The PDK used here is ASAP7 with modified .lib files: the timing, capacitance and power values were changed, while the .lef, .gds and wire RC files are unchanged. All results below are for the modified .lib, and differ from what the original PDK gives.

[src/rtl/pipe_hazard_ctrl_if.sv]
// Hazard-controller signal bundle between the pipeline stages and pipe_hazard_ctrl.
// PIPE_STATS_EN adds the stall_cycles statistics signal.
interface pipe_hazard_ctrl_if;
    logic [4:0]  id_rs;
    logic [4:0]  id_rt;
    logic        id_rs_used;
    logic        id_rt_used;
    logic        id_is_md;
    logic [4:0]  ex_wa;
    logic        ex_is_load;
    logic        md_start;
    logic        md_is_div;
    logic        exc_req;
    logic [4:0]  exc_code;
    logic        pc_en;
    logic        if_id_en;
    logic        id_ex_stall;
    logic        flush;
    logic        md_busy;
    logic [3:0]  md_count;
    logic [4:0]  exc_code_q;
`ifdef PIPE_STATS_EN
    logic [15:0] stall_cycles;
`endif

    // master: the pipeline side that presents stage information and obeys the controls
    modport master (
        output id_rs, id_rt, id_rs_used, id_rt_used, id_is_md,
        output ex_wa, ex_is_load, md_start, md_is_div, exc_req, exc_code,
        input  pc_en, if_id_en, id_ex_stall, flush, md_busy, md_count, exc_code_q
`ifdef PIPE_STATS_EN
        , input stall_cycles
`endif
    );

    modport slave (
        input  id_rs, id_rt, id_rs_used, id_rt_used, id_is_md,
        input  ex_wa, ex_is_load, md_start, md_is_div, exc_req, exc_code,
        output pc_en, if_id_en, id_ex_stall, flush, md_busy, md_count, exc_code_q
`ifdef PIPE_STATS_EN
        , output stall_cycles
`endif
    );
endinterface

[src/rtl/pipe_hazard_ctrl.sv]
// Stall/flush controller for the five-stage pipeline: load-use and HI/LO hazards,
// exception flush with ExcCode latch. Define PIPE_STATS_EN to add the stall_cycles counter.
module pipe_hazard_ctrl #(
    parameter int MULT_CYCLES = 5,
    parameter int DIV_CYCLES  = 10
) (
    input logic              clk,
    input logic              reset,
    pipe_hazard_ctrl_if.slave hz
);
    localparam logic [3:0] MULT_LOAD = 4'(MULT_CYCLES);
    localparam logic [3:0] DIV_LOAD  = 4'(DIV_CYCLES);

    logic [3:0] md_count_q;
    logic [4:0] exc_code_r;
    logic       md_busy;
    logic       load_use;
    logic       md_stall;
    logic       stall;
    logic       rs_hit;
    logic       rt_hit;

    assign md_busy = (md_count_q != 4'd0);

    always_comb begin
        rs_hit   = hz.id_rs_used && (hz.id_rs == hz.ex_wa);
        rt_hit   = hz.id_rt_used && (hz.id_rt == hz.ex_wa);
        load_use = hz.ex_is_load && (hz.ex_wa != 5'd0) && (rs_hit || rt_hit);
        // md_start counts as busy so an HI/LO reader right behind the mult/div waits
        md_stall = hz.id_is_md && (md_busy || hz.md_start);
        stall    = (load_use || md_stall) && !hz.exc_req;
    end

    // A start alongside an exception belongs to the killed EX instruction
    always_ff @(posedge clk) begin
        if (reset) begin
            md_count_q <= 4'd0;
        end else if (hz.md_start && !hz.exc_req) begin
            md_count_q <= hz.md_is_div ? DIV_LOAD : MULT_LOAD;
        end else if (md_busy) begin
            md_count_q <= md_count_q - 4'd1;
        end
    end

    always_ff @(posedge clk) begin
        if (reset) begin
            exc_code_r <= 5'd0;
        end else if (hz.exc_req) begin
            exc_code_r <= hz.exc_code;
        end
    end

`ifdef PIPE_STATS_EN
    logic [15:0] stall_cycles_q;

    always_ff @(posedge clk) begin
        if (reset) begin
            stall_cycles_q <= 16'd0;
        end else if (stall && (stall_cycles_q != 16'hFFFF)) begin
            stall_cycles_q <= stall_cycles_q + 16'd1;
        end
    end

    assign hz.stall_cycles = stall_cycles_q;
`endif

    assign hz.pc_en       = !stall;
    assign hz.if_id_en    = !stall;
    assign hz.id_ex_stall = stall;
    assign hz.flush       = hz.exc_req;
    assign hz.md_busy     = md_busy;
    assign hz.md_count    = md_count_q;
    assign hz.exc_code_q  = exc_code_r;
endmodule

[src/flat_wrapper.sv]
// flat-port wrapper written by rule: the top's interface ports become plain ports
module pipe_hazard_ctrl_flat 
#(
    parameter int MULT_CYCLES = 5,
    parameter int DIV_CYCLES  = 10
)
  (clk, reset, hz_id_rs, hz_id_rt, hz_id_rs_used, hz_id_rt_used, hz_id_is_md, hz_ex_wa, hz_ex_is_load, hz_md_start, hz_md_is_div, hz_exc_req, hz_exc_code, hz_pc_en, hz_if_id_en, hz_id_ex_stall, hz_flush, hz_md_busy, hz_md_count, hz_exc_code_q);
  pipe_hazard_ctrl_if hz_i ();
  input logic clk;
  input logic reset;
  input wire logic [$bits(hz_i.id_rs)-1:0] hz_id_rs;
  input wire logic [$bits(hz_i.id_rt)-1:0] hz_id_rt;
  input wire logic [$bits(hz_i.id_rs_used)-1:0] hz_id_rs_used;
  input wire logic [$bits(hz_i.id_rt_used)-1:0] hz_id_rt_used;
  input wire logic [$bits(hz_i.id_is_md)-1:0] hz_id_is_md;
  input wire logic [$bits(hz_i.ex_wa)-1:0] hz_ex_wa;
  input wire logic [$bits(hz_i.ex_is_load)-1:0] hz_ex_is_load;
  input wire logic [$bits(hz_i.md_start)-1:0] hz_md_start;
  input wire logic [$bits(hz_i.md_is_div)-1:0] hz_md_is_div;
  input wire logic [$bits(hz_i.exc_req)-1:0] hz_exc_req;
  input wire logic [$bits(hz_i.exc_code)-1:0] hz_exc_code;
  output wire logic [$bits(hz_i.pc_en)-1:0] hz_pc_en;
  output wire logic [$bits(hz_i.if_id_en)-1:0] hz_if_id_en;
  output wire logic [$bits(hz_i.id_ex_stall)-1:0] hz_id_ex_stall;
  output wire logic [$bits(hz_i.flush)-1:0] hz_flush;
  output wire logic [$bits(hz_i.md_busy)-1:0] hz_md_busy;
  output wire logic [$bits(hz_i.md_count)-1:0] hz_md_count;
  output wire logic [$bits(hz_i.exc_code_q)-1:0] hz_exc_code_q;
  assign hz_i.id_rs = hz_id_rs;
  assign hz_i.id_rt = hz_id_rt;
  assign hz_i.id_rs_used = hz_id_rs_used;
  assign hz_i.id_rt_used = hz_id_rt_used;
  assign hz_i.id_is_md = hz_id_is_md;
  assign hz_i.ex_wa = hz_ex_wa;
  assign hz_i.ex_is_load = hz_ex_is_load;
  assign hz_i.md_start = hz_md_start;
  assign hz_i.md_is_div = hz_md_is_div;
  assign hz_i.exc_req = hz_exc_req;
  assign hz_i.exc_code = hz_exc_code;
  assign hz_pc_en = hz_i.pc_en;
  assign hz_if_id_en = hz_i.if_id_en;
  assign hz_id_ex_stall = hz_i.id_ex_stall;
  assign hz_flush = hz_i.flush;
  assign hz_md_busy = hz_i.md_busy;
  assign hz_md_count = hz_i.md_count;
  assign hz_exc_code_q = hz_i.exc_code_q;
  pipe_hazard_ctrl #(.MULT_CYCLES(MULT_CYCLES), .DIV_CYCLES(DIV_CYCLES)) u_core (.clk(clk), .reset(reset), .hz(hz_i));
endmodule
[config.mk]
export PLATFORM = asap7
export DESIGN_NAME = pipe_hazard_ctrl_flat
export DESIGN_NICKNAME = d
export VERILOG_FILES = /design/src/rtl/pipe_hazard_ctrl_if.sv /design/src/rtl/pipe_hazard_ctrl.sv /design/src/flat_wrapper.sv
export SDC_FILE = /design/constraint.sdc
export NUM_CORES = 1
export LEC_CHECK = 0
export BUFFER_PORTS_ARGS = -buffer_cell BUFx2_ASAP7_75t_R
export CAP_MARGIN = 20
export CORE_MARGIN = 1
export CORE_UTILIZATION = 46
export CORNER = WC
export CTS_CLUSTER_DIAMETER = 15
export CTS_CLUSTER_SIZE = 24
export DETAILED_ROUTE_END_ITERATION = 7
export PLACE_DENSITY = 0.88
export SYNTH_ARGS = -nofsm -noshare
export SYNTH_HDL_FRONTEND = slang
export SYNTH_SLANG_ARGS = --single-unit
export WC_NLDM_LIB_FILES = /design/modified/asap7sc7p5t_AO_RVT_SS_nldm_211120.lib /design/modified/asap7sc7p5t_INVBUF_RVT_SS_nldm_220122.lib /design/modified/asap7sc7p5t_OA_RVT_SS_nldm_211120.lib /design/modified/asap7sc7p5t_SIMPLE_RVT_SS_nldm_211120.lib /design/modified/asap7sc7p5t_SEQ_RVT_SS_nldm_220123.lib
[constraint.sdc]
# times in ps, capacitances in fF
create_clock -name clk -period 665 [get_ports clk]
set_clock_uncertainty 15 [all_clocks]
set_input_delay 66.5 -clock clk [delete_from_list [all_inputs] [get_ports clk]]
set_output_delay 66.5 -clock clk [all_outputs]
set_load 5 [all_outputs]
[asap7_excerpts/config.mk]
# Excerpt of asap7/config.mk
# A value set with ?= is a default, which the design's own settings replace.
export DONT_USE_CELLS          = *x1p*_ASAP7* *xp*_ASAP7*
export DONT_USE_CELLS          += SDF* ICG*
export MIN_ROUTING_LAYER       ?= M2
export MIN_CLK_ROUTING_LAYER   ?= M4
export MAX_ROUTING_LAYER       ?= M7
[asap7_excerpts/tech.lef]
# Excerpt of asap7/lef/asap7_tech_1x_201209.lef
LAYER M1
  TYPE ROUTING ;
  DIRECTION VERTICAL ;
  PITCH 0.036 ;
  WIDTH 0.018 ;
END M1
LAYER M2
  TYPE ROUTING ;
  DIRECTION HORIZONTAL ;
  WIDTH 0.018 ;
  PITCH 0.045 0.036 ;
END M2
LAYER M3
  TYPE ROUTING ;
  DIRECTION VERTICAL ;
  PITCH 0.036 ;
  WIDTH 0.018 ;
END M3
LAYER M4
  TYPE ROUTING ;
  DIRECTION HORIZONTAL ;
  PITCH 0.048 ;
  WIDTH 0.024 ;
END M4
LAYER M5
  TYPE ROUTING ;
  DIRECTION VERTICAL ;
  PITCH 0.048 ;
  WIDTH 0.024 ;
END M5
LAYER M6
  TYPE ROUTING ;
  DIRECTION HORIZONTAL ;
  PITCH 0.064 ;
  WIDTH 0.032 ;
END M6
LAYER M7
  TYPE ROUTING ;
  DIRECTION VERTICAL ;
  PITCH 0.064 ;
  WIDTH 0.032 ;
  TYPE ROUTING ;
  DIRECTION VERTICAL ;
END M7
# Excerpt of asap7/lef/asap7sc7p5t_28_R_1x_220121a.lef
SITE asap7sc7p5t
  CLASS CORE ;
  SIZE 0.054 BY 0.270 ;
END asap7sc7p5t
[asap7_excerpts/setRC.tcl]
# Excerpt of asap7/setRC.tcl
# Resistance in kohm and capacitance in fF, per um of wire. Final timing uses extracted values instead.
set_layer_rc -layer M2 -resistance 4.62311E-02 -capacitance 1.84542E-01
set_layer_rc -layer M3 -resistance 3.63251E-02 -capacitance 1.53955E-01
set_layer_rc -layer M4 -resistance 2.03083E-02 -capacitance 1.89434E-01
set_layer_rc -layer M5 -resistance 1.93005E-02 -capacitance 1.71593E-01
set_layer_rc -layer M6 -resistance 1.18619E-02 -capacitance 1.76146E-01
set_layer_rc -layer M7 -resistance 1.25311E-02 -capacitance 1.47030E-01
set_wire_rc -signal -resistance 3.23151E-02 -capacitance 1.73323E-01
set_wire_rc -clock -resistance 5.13971E-02 -capacitance 1.44549E-01
[asap7_excerpts/modified/cells.lib]
/* modified .lib (not the original values) */
/* An excerpt, not the whole library; the values are the modified ones that the flow read. It holds,
   for a selection of cell families, the type with the most instances after synthesis of the first
   run. Some cells of the worst setup path after layout of the first run are included. Some of that
   path's arcs have their delay table, with only the index points near the path's slews and loads.
   Of an arc's conditions, only those that set its delay on the path are kept. Further tables are
   examples, with their first few index points only. Units and nominal conditions, the same in each
   file, are given once. Other cells, attributes and tables are omitted. */
/* /design/modified/asap7sc7p5t_AO_RVT_SS_nldm_211120.lib (modified) */
library (asap7sc7p5t_AO_RVT_SS_nldm_211120) {
  delay_model : table_lookup;
  capacitive_load_unit (1,ff);
  leakage_power_unit : "1pW";
  time_unit : "1ps";
  voltage_unit : "1V";
  input_threshold_pct_fall : 50;
  input_threshold_pct_rise : 50;
  nom_voltage : 0.63;
  output_threshold_pct_fall : 50;
  output_threshold_pct_rise : 50;
  slew_lower_threshold_pct_fall : 10;
  slew_lower_threshold_pct_rise : 10;
  slew_upper_threshold_pct_fall : 90;
  slew_upper_threshold_pct_rise : 90;
  lu_table_template (delay_template_7x7_x1) {
    variable_1 : input_net_transition;
    variable_2 : total_output_net_capacitance;
  }
  cell (AO21x2_ASAP7_75t_R) {
    area : 0.10206;
    pin (Y) {
      direction : output;
      function : "(A1 * A2) + (B)";
      timing () {
        related_pin : "B";
        timing_sense : positive_unate;
        timing_type : combinational;
        when : "(!A1 * A2)";
        cell_fall (delay_template_7x7_x1) {
          index_1 ("20, 40, 80");
          index_2 ("1.44, 2.88, 5.76");
          values ( \
            "39.5663, 44.5783, 52.7846", \
            "44.2185, 49.2104, 57.3597", \
            "51.8307, 57.0243, 65.4058" \
          );
        }
      }
    }
    pin (A1) {
      direction : input;
      capacitance : 0.514953;
      rise_capacitance : 0.514953;
      fall_capacitance : 0.508024;
    }
    pin (A2) {
      direction : input;
      capacitance : 0.529686;
      rise_capacitance : 0.529686;
      fall_capacitance : 0.529582;
    }
    pin (B) {
      direction : input;
      capacitance : 0.530288;
      rise_capacitance : 0.526534;
      fall_capacitance : 0.530288;
    }
  }
  cell (AOI21x1_ASAP7_75t_R) {
    area : 0.11664;
    leakage_power () {
      value : 2080.09;
    }
    pin (Y) {
      direction : output;
      function : "(!A1 * !B) + (!A2 * !B)";
    }
    pin (A1) {
      direction : input;
      capacitance : 1.02945;
      rise_capacitance : 1.02081;
      fall_capacitance : 1.02945;
    }
    pin (A2) {
      direction : input;
      capacitance : 0.885352;
      rise_capacitance : 0.885352;
      fall_capacitance : 0.883103;
    }
    pin (B) {
      direction : input;
      capacitance : 1.06635;
      rise_capacitance : 1.06635;
      fall_capacitance : 1.06424;
    }
  }
}
/* /design/modified/asap7sc7p5t_INVBUF_RVT_SS_nldm_220122.lib (modified) */
library (asap7sc7p5t_INVBUF_RVT_SS_nldm_211120) {
  lu_table_template (delay_template_7x7_x1) {
    variable_1 : input_net_transition;
    variable_2 : total_output_net_capacitance;
  }
  cell (BUFx2_ASAP7_75t_R) {
    area : 0.0729;
    leakage_power () {
      value : 1659.59;
    }
    pin (Y) {
      direction : output;
      function : "A";
      timing () {
        related_pin : "A";
        timing_sense : positive_unate;
        timing_type : combinational;
        cell_fall (delay_template_7x7_x1) {
          index_1 ("5, 10, 20");
          index_2 ("1.44, 2.88, 5.76");
          values ( \
            "29.9054, 34.9243, 43.4559", \
            "31.6896, 36.6924, 45.236", \
            "35.5951, 40.6156, 49.1478" \
          );
        }
      }
    }
    pin (A) {
      direction : input;
      capacitance : 0.572345;
      rise_capacitance : 0.572345;
      fall_capacitance : 0.572204;
    }
  }
  cell (INVx1_ASAP7_75t_R) {
    area : 0.04374;
    leakage_power () {
      value : 883.947;
    }
    pin (Y) {
      direction : output;
      function : "!A";
      timing () {
        related_pin : "A";
        timing_sense : negative_unate;
        timing_type : combinational;
        cell_rise (delay_template_7x7_x1) {
          index_1 ("5, 10, 20");
          index_2 ("0.72, 1.44, 2.88");
          values ( \
            "11.7245, 17.2555, 28.1769", \
            "13.8125, 19.3816, 30.3155", \
            "17.9478, 23.634, 34.5924" \
          );
        }
      }
    }
    pin (A) {
      direction : input;
      capacitance : 0.810272;
      rise_capacitance : 0.810272;
      fall_capacitance : 0.809357;
    }
  }
}
/* /design/modified/asap7sc7p5t_OA_RVT_SS_nldm_211120.lib (modified) */
library (asap7sc7p5t_OA_RVT_SS_nldm_211120) {
  lu_table_template (delay_template_7x7_x1) {
    variable_1 : input_net_transition;
    variable_2 : total_output_net_capacitance;
  }
  power_lut_template (power_template_7x7_x1) {
    variable_1 : input_transition_time;
    variable_2 : total_output_net_capacitance;
  }
  cell (OA211x2_ASAP7_75t_R) {
    area : 0.11664;
    leakage_power () {
      value : 2065.14;
    }
    pin (Y) {
      direction : output;
      function : "(A1 * B * C) + (A2 * B * C)";
      timing () {
        related_pin : "A2";
        timing_sense : positive_unate;
        timing_type : combinational;
        cell_fall (delay_template_7x7_x1) {
          index_1 ("20, 40");
          index_2 ("1.44, 2.88");
          values ( \
            "58.2226, 64.9949", \
            "64.6572, 71.4289" \
          );
        }
      }
      internal_power () {
        related_pin : "C";
        when : "(!A1 * A2 * B)";
        rise_power (power_template_7x7_x1) {
          index_1 ("5, 10, 20");
          index_2 ("1.44, 2.88");
          values ( \
            "0.100943, 0.103588", \
            "0.100468, 0.103121", \
            "0.0996324, 0.102496" \
          );
        }
      }
    }
    pin (A1) {
      direction : input;
      capacitance : 0.552072;
      rise_capacitance : 0.549066;
      fall_capacitance : 0.552072;
    }
    pin (A2) {
      direction : input;
      capacitance : 0.587312;
      rise_capacitance : 0.587312;
      fall_capacitance : 0.586763;
    }
    pin (B) {
      direction : input;
      capacitance : 0.445229;
      rise_capacitance : 0.445229;
      fall_capacitance : 0.439121;
    }
    pin (C) {
      direction : input;
      capacitance : 0.45769;
      rise_capacitance : 0.45769;
      fall_capacitance : 0.449288;
    }
  }
}
/* /design/modified/asap7sc7p5t_SIMPLE_RVT_SS_nldm_211120.lib (modified) */
library (asap7sc7p5t_SIMPLE_RVT_SS_nldm_211120) {
  lu_table_template (delay_template_7x7_x1) {
    variable_1 : input_net_transition;
    variable_2 : total_output_net_capacitance;
  }
  power_lut_template (power_template_7x7_x1) {
    variable_1 : input_transition_time;
    variable_2 : total_output_net_capacitance;
  }
  cell (AND2x2_ASAP7_75t_R) {
    area : 0.08748;
    leakage_power () {
      value : 3410.27;
    }
    pin (Y) {
      direction : output;
      function : "(A * B)";
    }
    pin (A) {
      direction : input;
      capacitance : 0.501196;
      rise_capacitance : 0.501196;
      fall_capacitance : 0.489612;
    }
    pin (B) {
      direction : input;
      capacitance : 0.549235;
      rise_capacitance : 0.548675;
      fall_capacitance : 0.549235;
    }
  }
  cell (AND3x4_ASAP7_75t_R) {
    area : 0.20412;
    pin (Y) {
      direction : output;
      function : "(A * B * C)";
      timing () {
        related_pin : "A";
        timing_sense : positive_unate;
        timing_type : combinational;
        cell_rise (delay_template_7x7_x1) {
          index_1 ("20, 40, 80");
          index_2 ("2.88, 5.76");
          values ( \
            "45.9969, 53.4171", \
            "53.089, 60.5449", \
            "64.4402, 71.9188" \
          );
        }
      }
    }
    pin (A) {
      direction : input;
      capacitance : 1.04121;
      rise_capacitance : 1.04069;
      fall_capacitance : 1.04121;
    }
    pin (B) {
      direction : input;
      capacitance : 0.994157;
      rise_capacitance : 0.994157;
      fall_capacitance : 0.957316;
    }
    pin (C) {
      direction : input;
      capacitance : 1.02984;
      rise_capacitance : 1.02984;
      fall_capacitance : 0.990688;
    }
  }
  cell (NAND2x1_ASAP7_75t_R) {
    area : 0.08748;
    leakage_power () {
      value : 989.303;
    }
    pin (Y) {
      direction : output;
      function : "(!A) + (!B)";
    }
    pin (A) {
      direction : input;
      capacitance : 1.23012;
      rise_capacitance : 1.23012;
      fall_capacitance : 1.18692;
    }
    pin (B) {
      direction : input;
      capacitance : 1.22951;
      rise_capacitance : 1.22939;
      fall_capacitance : 1.22951;
    }
  }
  cell (NAND2x2_ASAP7_75t_R) {
    area : 0.1458;
    pin (Y) {
      direction : output;
      function : "(!A) + (!B)";
      timing () {
        related_pin : "B";
        timing_sense : negative_unate;
        timing_type : combinational;
        cell_fall (delay_template_7x7_x1) {
          index_1 ("20, 40");
          index_2 ("1.44, 2.88");
          values ( \
            "13.7079, 17.3237", \
            "17.6135, 22.633" \
          );
        }
      }
    }
    pin (A) {
      direction : input;
      capacitance : 2.38232;
      rise_capacitance : 2.38232;
      fall_capacitance : 2.30134;
    }
    pin (B) {
      direction : input;
      capacitance : 2.54156;
      rise_capacitance : 2.54156;
      fall_capacitance : 2.53849;
    }
  }
  cell (NOR2x1_ASAP7_75t_R) {
    area : 0.08748;
    leakage_power () {
      value : 2069.37;
    }
    pin (Y) {
      direction : output;
      function : "(!A * !B)";
      timing () {
        related_pin : "A";
        timing_sense : negative_unate;
        timing_type : combinational;
        cell_rise (delay_template_7x7_x1) {
          index_1 ("5, 10");
          index_2 ("0.72, 1.44");
          values ( \
            "15.897, 21.1981", \
            "17.7576, 23.098" \
          );
        }
      }
    }
    pin (A) {
      direction : input;
      capacitance : 1.3821;
      rise_capacitance : 1.34225;
      fall_capacitance : 1.3821;
    }
    pin (B) {
      direction : input;
      capacitance : 1.40481;
      rise_capacitance : 1.40481;
      fall_capacitance : 1.40228;
    }
  }
  cell (OR5x1_ASAP7_75t_R) {
    area : 0.11664;
    leakage_power () {
      value : 855.5;
    }
    pin (Y) {
      direction : output;
      function : "(A) + (B) + (C) + (D) + (E)";
      timing () {
        related_pin : "A";
        timing_sense : positive_unate;
        timing_type : combinational;
        cell_rise (delay_template_7x7_x1) {
          index_1 ("5, 10");
          index_2 ("0.72, 1.44, 2.88");
          values ( \
            "22.0817, 26.8174, 35.664", \
            "23.7532, 28.4932, 37.351" \
          );
        }
      }
    }
    pin (A) {
      direction : input;
      capacitance : 0.671451;
      rise_capacitance : 0.671451;
      fall_capacitance : 0.668557;
    }
    pin (B) {
      direction : input;
      capacitance : 0.604287;
      rise_capacitance : 0.595619;
      fall_capacitance : 0.604287;
    }
    pin (C) {
      direction : input;
      capacitance : 0.60214;
      rise_capacitance : 0.590856;
      fall_capacitance : 0.60214;
    }
    pin (D) {
      direction : input;
      capacitance : 0.603919;
      rise_capacitance : 0.590628;
      fall_capacitance : 0.603919;
    }
    pin (E) {
      direction : input;
      capacitance : 0.655621;
      rise_capacitance : 0.640955;
      fall_capacitance : 0.655621;
    }
  }
  cell (XNOR2x2_ASAP7_75t_R) {
    area : 0.16038;
    leakage_power () {
      value : 4624.74;
    }
    pin (Y) {
      direction : output;
      function : "(A * B) + (!A * !B)";
      timing () {
        related_pin : "A";
        timing_sense : positive_unate;
        timing_type : combinational;
        when : "B";
        cell_rise (delay_template_7x7_x1) {
          index_1 ("5, 10");
          index_2 ("1.44, 2.88");
          values ( \
            "42.8604, 50.7704", \
            "44.6392, 52.5519" \
          );
        }
      }
      internal_power () {
        related_pin : "B";
        when : "!A";
        rise_power (power_template_7x7_x1) {
          index_1 ("5, 10, 20");
          index_2 ("1.44, 2.88");
          values ( \
            "0.246702, 0.250222", \
            "0.244445, 0.247891", \
            "0.242218, 0.245684" \
          );
        }
      }
    }
    pin (A) {
      direction : input;
      capacitance : 1.17285;
      rise_capacitance : 1.17179;
      fall_capacitance : 1.17285;
    }
    pin (B) {
      direction : input;
      capacitance : 1.11643;
      rise_capacitance : 1.11643;
      fall_capacitance : 1.00574;
    }
  }
}
/* /design/modified/asap7sc7p5t_SEQ_RVT_SS_nldm_220123.lib (modified) */
library (asap7sc7p5t_SEQ_RVT_SS_nldm_220123) {
  lu_table_template (delay_template_7x7) {
    variable_1 : input_net_transition;
    variable_2 : total_output_net_capacitance;
  }
  power_lut_template (passive_power_template_7x1) {
    variable_1 : input_transition_time;
  }
  cell (DFFHQNx1_ASAP7_75t_R) {
    area : 0.2916;
    leakage_power () {
      value : 3022.31;
    }
    pin (QN) {
      direction : output;
      function : "IQN";
      timing () {
        related_pin : "CLK";
        timing_sense : non_unate;
        timing_type : rising_edge;
        cell_rise (delay_template_7x7) {
          index_1 ("20, 40");
          index_2 ("2.88, 5.76, 11.52");
          values ( \
            "79.4011, 97.1384, 129.053", \
            "85.1113, 102.845, 134.765" \
          );
        }
      }
    }
    pin (CLK) {
      direction : input;
      capacitance : 0.437705;
      rise_capacitance : 0.437636;
      fall_capacitance : 0.437705;
      internal_power () {
        when : "(!D * !QN)";
        fall_power (passive_power_template_7x1) {
          index_1 ("5, 10, 20");
          values ( \
            "0.302372, 0.300963, 0.298218" \
          );
        }
      }
    }
    pin (D) {
      direction : input;
      capacitance : 0.514231;
      rise_capacitance : 0.514231;
      fall_capacitance : 0.508284;
    }
    ff (IQN,IQNN) {
      clocked_on : "CLK";
      next_state : "!D";
    }
  }
}
(results with the modified .lib)
; ---- Yosys cells after proc, flatten, opt, wreduce, memory -nomap -nowiden
; Cells that the tools add are included.
[totals]
reg_bits = 9
in_bits = 29
output_inout_bits = 14
wordCells = 23
[op_classes]
add_sub_neg = 1
eq_ne = 2
mux = 3
n_reduce_logical = 15
[op_table]
columns = cell, count
row1 = $mux 4, 3
row2 = $eq 5x5->1, 2
row3 = $logic_and 1x1->1, 7
row4 = $reduce_bool 5->1, 1
row5 = $reduce_bool 4->1, 1
row6 = $sub 4x1->4 const B, 1
row7 = $logic_or 1x1->1, 3
row8 = $logic_not 1->1, 2
row9 = $reduce_bool 2->1, 1

; ---- Longest topological paths before layout
; Gate-level depths: netlist of the first run.
[logic_depth]
depth_word = 7
mapped_depth = 5
mapped_depth_nobuf = 4

; ---- Worst setup path before layout of the first run
; No wires, ideal clock.
[synth_path]
path_type = flip-flop to output port
start = reg u_core.md_count_q[0] (netlist: u_core.hz.md_count[0])
end = out hz_pc_en
arrival_time_ps = 354.3
path_slack_ps = 229.2
stages_incl_launch_ff = 6
path_buffers = 1
path_cell_list = DFFHQNx1 > AND3x4 > NAND2x2 > OA211x2 > AOI21x1 > BUFx2
[synth_via]
elab_chain_len = 6
[synth_rtl]
columns = element, line_no
row1 = start: declaration, pipe_hazard_ctrl.sv:14  ; logic [3:0] md_count_q;
row2 = start signal: assignment, pipe_hazard_ctrl.sv:39  ; md_count_q <= hz.md_is_div ? DIV_LOAD : MULT_LOAD;
row3 = start signal: assignment, pipe_hazard_ctrl.sv:41  ; md_count_q <= md_count_q - 4'd1;
row4 = $reduce_bool 4->1, pipe_hazard_ctrl.sv:23  ; assign md_busy = (md_count_q != 4'd0);
row5 = named net hz_md_busy, flat_wrapper.sv:26  ; output wire logic [$bits(hz_i.md_busy)-1:0] hz_md_busy;
row6 = $logic_or 1x1->1, pipe_hazard_ctrl.sv:30  ; md_stall = hz.id_is_md && (md_busy || hz.md_start);
row7 = $logic_and 1x1->1, pipe_hazard_ctrl.sv:30
row8 = $logic_or 1x1->1, pipe_hazard_ctrl.sv:31  ; stall = (load_use || md_stall) && !hz.exc_req;
row9 = $logic_and 1x1->1, pipe_hazard_ctrl.sv:31
row10 = $logic_not 1->1, n/a
row11 = end: declaration, flat_wrapper.sv:22  ; output wire logic [$bits(hz_i.pc_en)-1:0] hz_pc_en;
; The timed path passes the listed nets, and every way through them passes these cells.

; ---- Final worst setup path of the first run
[layout_path]
start = reg u_core.md_count_q[0] (netlist: u_core.hz.md_count[0])
end = out hz_id_ex_stall
[layout_via]
elab_chain_len = 5
[layout_rtl]
columns = element, line_no
row1 = $reduce_bool 4->1, pipe_hazard_ctrl.sv:23
row2 = $logic_or 1x1->1, pipe_hazard_ctrl.sv:30
row3 = $logic_and 1x1->1, pipe_hazard_ctrl.sv:30
row4 = $logic_or 1x1->1, pipe_hazard_ctrl.sv:31
row5 = $logic_and 1x1->1, pipe_hazard_ctrl.sv:31
row6 = end: declaration, flat_wrapper.sv:24  ; output wire logic [$bits(hz_i.id_ex_stall)-1:0] hz_id_ex_stall;
; No other way between the ends.

; ---- Cells and area after synthesis of the first run, for the excerpt's cell types
[synth_cells_by_type]
columns = cell_type, count, area_um2
row1 = XNOR2x2, 10, 1.604
row2 = INVx1, 10, 0.437
row3 = DFFHQNx1, 9, 2.624
row4 = OA211x2, 7, 0.816
row5 = NAND2x1, 7, 0.612
row6 = AND2x2, 3, 0.262
row7 = NOR2x1, 3, 0.262
row8 = BUFx2, 3, 0.219
row9 = AOI21x1, 2, 0.233
row10 = AND3x4, 1, 0.204
row11 = NAND2x2, 1, 0.146
row12 = OR5x1, 1, 0.117
row13 = AO21x2, 1, 0.102
row14 = other types (8), 11, 1.137
row15 = total, 69, 8.777

; ---- Slew, load and delay along the final worst setup path of the first run
; With extracted wires. A load is pins plus wire; the timer also models wire resistance, so a delay can differ from the table's value at that load.
[layout_path_start]
path_type = flip-flop to output port
launch_clock_arrival_ps = 62.4
[layout_path_arcs]
columns = cell_type, pins, edges, wire_delay_in_ps, in_slew_ps, fanout, load_fF, arc_delay_ps
row1 = DFFHQNx1, CLK->QN, rise->rise, 0.0, 28.7, 5, 4.71, 92.9
row2 = AND3x4, A->Y, rise->rise, 0.6, 72.7, 3, 4.01, 65.2
row3 = NAND2x2, B->Y, rise->fall, 0.3, 31.4, 4, 2.81, 19.9
row4 = OA211x2, A2->Y, fall->fall, 0.5, 25.7, 2, 1.71, 61.3
row5 = AO21x2, B->Y, fall->fall, 0.1, 29.4, 1, 0.82, 39.6
row6 = BUFx2, A->Y, fall->fall, 0.1, 13.8, 1, 5.15, 44.6
[layout_capture]
arrival_time_ps = 387.9
required_ps = 583.5
path_slack_ps = 195.6

(results with the modified .lib)
==> results of run 1 <==
[area by class of cell]
cell class                 count  share of cell area
multi-input combinational     46               0.425
timing repair buffer          42               0.239
sequential                     9               0.205
tap                           30              0.0684
inverter                      11              0.0388
clock buffer                   4              0.0228
[synth_stat cells, drive strengths merged]
| cell type | instances | area, sq um |
|---|---|---|
| INV | 11 | 0.496 |
| XNOR2 | 10 | 1.60 |
| DFFHQN | 9 | 2.62 |
| NAND2 | 8 | 0.758 |
| OA211 | 7 | 0.816 |
| AND3 | 4 | 0.467 |
| AND2 | 3 | 0.262 |
| BUF | 3 | 0.219 |
| NOR2 | 3 | 0.262 |
| AND4 | 2 | 0.204 |
| AO221 | 2 | 0.306 |
| AOI21 | 2 | 0.233 |
| AO21 | 1 | 0.102 |
| AO32 | 1 | 0.117 |
| OA21 | 1 | 0.102 |
| OR3 | 1 | 0.0875 |
| OR5 | 1 | 0.117 |
[kinds of logic after synthesis]
kind of cell	after synthesis	synth area share
xor+xnor	10	0.183
simple gates	22	0.246
compound gates	14	0.191
buf+inv	14	0.0814
flops	9	0.299
[flip-flops by register name, indices dropped and copies added, names as in the netlist]
register and count:
u_core.hz.exc_code_q 5, u_core.hz.md_count 4
[layer usage]
layer | up-vias | track usage | routed length [um]
M1 | 317 | - | -
M2 | 396 | 0.107 | 59
M3 | 66 | 0.123 | 89
M4 | 34 | 0.0388 | 20
M5 | 0 | 0.0501 | 27
M6 | 0 | 0 | 0
M7 | - | 0 | 0
[stage by stage]
stage | setup WS (ps) | hold slack [ps]
detailed placement | 242 | 76.2
global placement | 247 | 74.8
finish | 196 | 5.72
global route | 183 | 4.49
floorplan | 229 | 44.7
CTS | 195 | 5.87
[worst max-delay path, cell delays in order, from the launching register on]
cell and delay [ps]:
DFFHQNx1 93, AND3x4 65, NAND2x2 20, OA211x2 61, AO21x2 40, BUFx2 45
[power groups by stage]
stage	Combinational [mW]	Clock, mW	Sequential (mW)
final	0.0147	0.00835	0.0106
after global routing	0.0154	0.00883	0.0107
after CTS	0.0148	0.00837	0.0106
after detailed placement	0.0148	0	0.0109
after global placement	0.0146	0	0.0109
after floorplan	0.00991	0	0.0108
[final timing paths]
check | slack [ps] | end | startpoint | cells past startpoint
worst max-delay path | 196 | hz_id_ex_stall | u_core.hz.md_count[0] | 5
worst min-delay path | 6 | u_core.hz.md_count[3] | reset | 2
worst max register to register | 368 | u_core.hz.md_count[1] | u_core.hz.md_count[0] | 4
worst min register to register | 90 | u_core.hz.md_count[3] | u_core.hz.md_count[3] | 2
==> flow_summary.toml, run 1 <==
[finish]
final_cell_mix = "BUFx2, INVx1, XNOR2x2"
syn_to_final_growth_pct = 45.7
drive_gt1_frac = 0.643
final_nets = 142
n_fill_cell = 110
seqCellArea_sq_um = 2.62
final_cells = 142
final_core_util = 0.731
final_common_cell = "BUFx2"
diodes = 0
multi_input_area_sq_um = 5.44
design_area_sq_um = 12.8

[worst_setup_path]
path_class = "reg -> out"
path_max_fanout = 5
cp-start-kind = "register"
crit_required_ps = 584
crit_arrival_ps = 388
cp-end-kind = "output pin"

[power_and_ir_drop]
leakagePower_nw = 149
clkPwrFrac = 0.248
power.share.sequential = 0.315
switchingPower_mw = 0.0141
p_per_area_mw_per_mm2 = 2630
vdd_ir_drop_max_v = 0.00116
p_total_mw = 0.0337
p_int_mw = 0.0194
pwr-share-comb = 0.437
p_sw_frac = 0.420

[placed_design]
hpwl_um = 176
place_congestion = 0.493
dpl.cell_count = 138
io_buffers = 42
placement.cell_area_sq_um = 12.5

[floorplan]
rows = 15
die_y_um = 6.37
start_util = 0.502
dieArea_sq_um = 40.6
die_width_um = 6.37
coreArea_sq_um = 17.5
pin_count = 43

[timing]
fin_crit_sh = 0.706
tns_ps = 0
setup_violations = 0
min_period_ps = 469
relSlewSlack = 0.587
slew_violations = 0
hold_viol = 0
worst_slew_pin_slew_ps = 132
rsz0062_at_grt = "no"
fmax_mhz = 2130

[synthesis]
seq_area_frac_synth = 0.299
synthCells = 69
avgSynthCellArea_sq_um = 0.127
ys_ff_latch = 9
synth_warnings = 1
syn-cell-area_sq_um = 8.78
yosysUniqueCellTypes = 21
syn_nets = 98

[detailed_routing]
drc_errors = 0
firstDrtPassIters = 2
ant_nets = 0
drtIter0Drc = 15
wl_per_cell_um = 1.38
via_count = 813
wl_um = 196
viasPerCell = 5.73

[clock_network]
cts_root_buf = "BUFx2"
clock_sinks = 9
hold_buffers = 0
cts_buffer_depth = 2
cts_resized = 0
cts_tree = "built"
clkTransAtPathRegs_ps = 29
cts_made_buffers = 3
cts_setup_buffers = 0
htreeDepth = 1
clk_latency_ps = 63

[global_route]
grt_pass1_wl_um = 332
grt_usage = 0.0643
grt_pass1_vias = 868
grt_overflow = 0
grt_max_degree = 17

[flow_run]
maxCapViolCount = 0

[min_path]
hp-class = "in -> reg"

[status]
outcome = "completed"
Power figures use the tool's default switching activity.
==> inputs of run 2 (changes only) <==
--- a/config.mk
+++ b/config.mk
@@ -8,12 +8,12 @@
 export BUFFER_PORTS_ARGS = -buffer_cell BUFx2_ASAP7_75t_R
 export CAP_MARGIN = 20
 export CORE_MARGIN = 1
-export CORE_UTILIZATION = 46
+export CORE_UTILIZATION = 39
 export CORNER = WC
 export CTS_CLUSTER_DIAMETER = 15
 export CTS_CLUSTER_SIZE = 24
 export DETAILED_ROUTE_END_ITERATION = 7
-export PLACE_DENSITY = 0.88
+export PLACE_DENSITY = 0.8
 export SYNTH_ARGS = -nofsm -noshare
 export SYNTH_HDL_FRONTEND = slang
 export SYNTH_SLANG_ARGS = --single-unit
==> constraint.sdc (replaced) <==
# times in ps, capacitances in fF
create_clock -name clk -period 410 [get_ports clk]
set_clock_uncertainty 15 [all_clocks]
set_input_delay 41 -clock clk [delete_from_list [all_inputs] [get_ports clk]]
set_output_delay 41 -clock clk [all_outputs]
set_load 5 [all_outputs]
(results with the modified .lib)
==> run 2 against run 1 <==
Net effect: register-to-register slack lost 260 ps; final cell count rose by 9.2%; critical path type unchanged; via count shrank 3.6%; die area grew 12%; sequential power increased by 55%; non-clock buffer count is 9 higher; final area grew 7.9%; worst setup slack got worse by 190 ps; routed wire length down 2.6%; first-iteration DRC count grew 20%; global-route usage fell by 1.1 points.
==> flow_summary.toml, run 2 (synthesis gave the netlist of run 1 again) <==
[status]
outcome = "completed"

[placed_design]
place_ws_ps = 39.5
io_buffers = 42
dpl.cell_count = 145
hpwl_um = 166
place_congestion = 0.523
placement.cell_area_sq_um = 12.8

[timing]
slew_violations = 0
fmax_mhz = 2480
worst_slew_pin_slew_ps = 103
relSlewSlack = 0.680
hold_viol = 0
min_period_ps = 404
fin_crit_sh = 0.984
setup_violations = 0
rsz0062_at_grt = "yes"
holdWs_ps = 4.42
worst_slack_ps = 6.43

[detailed_routing]
ant_nets = 0
firstDrtPassIters = 2
drc_errors = 0
wl_um = 191
via_count = 784
drtIter0Drc = 18
viasPerCell = 5.06
wl_per_cell_um = 1.23

[clock_network]
cts_root_buf = "BUFx2"
clock_sinks = 9
htreeDepth = 1
cts_tree = "built"
cts_made_buffers = 3
clk_latency_ps = 64
clkTransAtPathRegs_ps = 33
cts_buffer_depth = 2

[worst_setup_path]
crit_required_ps = 354
cp-end-kind = "output pin"
crit_arrival_ps = 348
path_max_fanout = 3
path_class = "reg -> out"
cp-start-kind = "register"

[floorplan]
start_util = 0.407
coreArea_sq_um = 21.6
dieArea_sq_um = 45.5
pin_count = 43
die_y_um = 6.74
rows = 17
die_width_um = 6.74

[finish]
final_common_cell = "BUFx2"
design_area_sq_um = 13.8
drive_gt1_frac = 0.669
largest_reg_flops = 5
diodes = 0
syn_to_final_growth_pct = 57.1
final_cells = 155
final_core_util = 0.640
final_nets = 151
final_cell_mix = "BUFx2, INVx1, XNOR2x2"

[power_and_ir_drop]
leakagePower_nw = 163
vdd_ir_drop_max_v = 0.00314
p_per_area_mw_per_mm2 = 4600

[global_route]
grt_max_degree = 13
grt_pass1_vias = 789
grt_usage = 0.0537
grt_overflow = 0
grt_pass1_wl_um = 306

[flow_run]
maxCapViolCount = 0

[min_path]
hp-class = "in -> reg"
[run 2: final cells by class]
class                           count  area (sq um)
Sequential cell                     9          2.62
Tap cell                           34         0.991
Multi-Input combinational cell     46          5.44
Fill cell                         119          7.77
Inverter                           11         0.496
Clock buffer                        4         0.423
Timing Repair Buffer               51          3.82
[run 2: worst max-delay path, stage by stage (launching register included)]
cell	delay, ps
DFFHQNx1	75
AND3x4	56
NAND2x2	17
OA211x2	61
AO21x2	41
BUFx6f	32
[run 2: per-stage QoR]
| step | TNS, ps | power [mW] |
|---|---|---|
| 5_1_grt | -6.40 | 0.0656 |
| 4_1_cts | 0 | 0.0622 |
| 6_report | 0 | 0.0635 |
| 2_1_floorplan | 0 | 0.0336 |
| 3_3_place_gp | 0 | 0.0419 |
| 3_5_place_dp | 0 | 0.0421 |
[run 2: worst paths after layout]
check / slack (ps) / cells past startpoint / endpoint / from
worst max-delay path: 6 / 5 / hz_id_ex_stall / u_core.hz.md_count[0]
worst min-delay path: 4 / 3 / u_core.hz.md_count[3] / reset
worst max register to register: 110 / 5 / u_core.hz.md_count[1] / u_core.hz.md_count[2]
worst min register to register: 92 / 2 / u_core.hz.md_count[3] / u_core.hz.md_count[3]
[run 2: timing repair]
action / 4_1_cts / 5_1_grt
endpoints found under the hold margin: 1 / 0
hold buffers: 1 / 0
gates cloned: 0 / 0
gates resized for setup: 2 / 3
pin swaps: 2 / 2
endpoints found under the setup margin: 3 / 3
setup buffers: 2 / 3
[run 2: report_power, final]
part / switching, mW / internal, mW / total, mW / leakage [nW]
registers: 0.00138 / 0.0150 / 0.0164 / 24.3
logic: 0.0153 / 0.0122 / 0.0276 / 133
clock network: 0.00774 / 0.0117 / 0.0194 / 6.22
[run 2: metal layers]
| layer | global-route usage | vias to the layer above | wire length, um |
|---|---|---|---|
| M6 | 0 | 0 | 0 |
| M5 | 0.0325 | 0 | 15 |
| M4 | 0.0433 | 16 | 31 |
| M7 | 0 | - | 0 |
| M2 | 0.0962 | 378 | 64 |
| M3 | 0.0960 | 55 | 80 |
| M1 | - | 335 | - |
==> inputs of run 3 (changes only) <==
--- a/config.mk
+++ b/config.mk
@@ -7,7 +7,7 @@
 export LEC_CHECK = 0
 export BUFFER_PORTS_ARGS = -buffer_cell BUFx2_ASAP7_75t_R
 export CAP_MARGIN = 20
-export CORE_MARGIN = 1
+export CORE_MARGIN = 0.5
 export CORE_UTILIZATION = 39
 export CORNER = WC
 export CTS_CLUSTER_DIAMETER = 15
(results with the modified .lib)
==> run 3 against run 2 <==
Net effect: final cell count down 1.9%; count of clock-buffer cells in the layout did not move; global-route usage up 2.0 points; utilization is 1.1 points lower; critical path depth did not move; critical endpoint unchanged; via count stayed put.
==> flow_summary.toml, run 3 (synthesis gave the netlist of run 1 again) <==
[timing]
worst_slew_pin_slew_ps = 111
setup_violations = 0
hold_viol = 0
fmax_mhz = 2470
relSlewSlack = 0.655
slew_violations = 0
tns_ps = 0
min_period_ps = 404
worst_slack_ps = 5.87
rsz0062_at_grt = "yes"
fin_crit_sh = 0.986

[finish]
design_area_sq_um = 13.5
diodes = 0
final_nets = 148
final_common_cell = "BUFx2"
syn_to_final_growth_pct = 54.3
drive_gt1_frac = 0.661
largest_reg_flops = 5
final_cells = 152
final_cell_mix = "BUFx2, INVx1, XNOR2x2"

[power_and_ir_drop]
p_per_area_mw_per_mm2 = 4580
vdd_ir_drop_max_v = 0.00237
leakagePower_nw = 160

[clock_network]
clkTransAtPathRegs_ps = 30
cts_tree = "built"
cts_buffer_depth = 2
clk_latency_ps = 64
cts_root_buf = "BUFx2"
clock_sinks = 9
htreeDepth = 1
cts_made_buffers = 3

[detailed_routing]
wl_per_cell_um = 1.24
wl_um = 189
drc_errors = 0
ant_nets = 0
firstDrtPassIters = 4
via_count = 784
viasPerCell = 5.16
drtIter0Drc = 18

[placed_design]
io_buffers = 42
place_ws_ps = 38.8
hpwl_um = 159
place_congestion = 0.528
dpl.cell_count = 145
placement.cell_area_sq_um = 12.8

[worst_setup_path]
cp-end-kind = "output pin"
crit_arrival_ps = 348
r2r_slack_ps = 102
crit_required_ps = 354
path_class = "reg -> out"
path_max_fanout = 3
cp-start-kind = "register"

[min_path]
hp-class = "in -> reg"

[floorplan]
rows = 17
start_util = 0.407
coreArea_sq_um = 21.6
die_width_um = 5.74
die_y_um = 5.74
pin_count = 43
dieArea_sq_um = 33.0

[global_route]
grt_pass1_vias = 891
grt_usage = 0.0739
grt_overflow = 0
grt_max_degree = 15
grt_pass1_wl_um = 314

[status]
outcome = "completed"

[flow_run]
maxCapViolCount = 0
run 3: cell types whose count changed in the layout (fill, tap and decap cells not counted):
cell and delta:
BUFx2 -1, BUFx3 -2
run 3: routing by layer:
metal | routed length [um] | global-route usage | vias to the layer above
M1 | - | - | 329
M2 | 63 | 0.135 | 377
M3 | 98 | 0.157 | 63
M4 | 18 | 0.0190 | 15
M5 | 9 | 0.0496 | 0
M6 | 0 | 0 | 0
M7 | 0 | 0 | -
run 3: where the power goes:
part	switching (mW)	leakage (nW)	internal [mW]	total [mW]
sequential	0.00138	24.3	0.0150	0.0164
clock	0.00767	6.22	0.0117	0.0194
combinational	0.0151	129	0.0111	0.0263
total	0.0241	160	0.0378	0.0621
run 3: repair_timing:
action / CTS / global route
resized for setup: 2 / 1
setup endpoints to repair: 3 / 3
hold buffers: 1 / 0
endpoints found under the hold margin: 1 / 0
setup buffers: 2 / 0
pin swaps: 2 / 1
run 3: worst max-delay path, cell delays in order, from the launching register on:
cell and delay [ps]:
DFFHQNx1 76, AND3x4 58, NAND2x2 16, OA211x2 60
AO21x2 42, BUFx6f 33
run 3: worst paths after layout:
kind | startpoint | end | depth (start not counted)
setup / recovery | u_core.hz.md_count[2] | hz_id_ex_stall | 5
hold / removal | reset | u_core.hz.md_count[3] | 3
setup reg to reg | u_core.hz.md_count[2] | u_core.hz.md_count[0] | 5
hold reg to reg | u_core.hz.md_count[3] | u_core.hz.md_count[3] | 2
run 3: stage by stage:
stage	utilization	power [mW]	hold slack [ps]
after global placement	0.595	0.0418	48.9
after detailed placement	0.595	0.0422	49.5
after floorplan	-	0.0336	19.2
after CTS	0.627	0.0623	3.27
final	0.628	0.0621	4.36
after global routing	0.628	0.0642	3.00
run 3: cell type report:
type	count	area, sq um
Sequential cell	9	2.62
Multi-Input combinational cell	46	5.44
Fill cell	139	8.02
Timing Repair Buffer	48	3.57
Inverter	11	0.496
Tap cell	34	0.991
Clock buffer	4	0.423
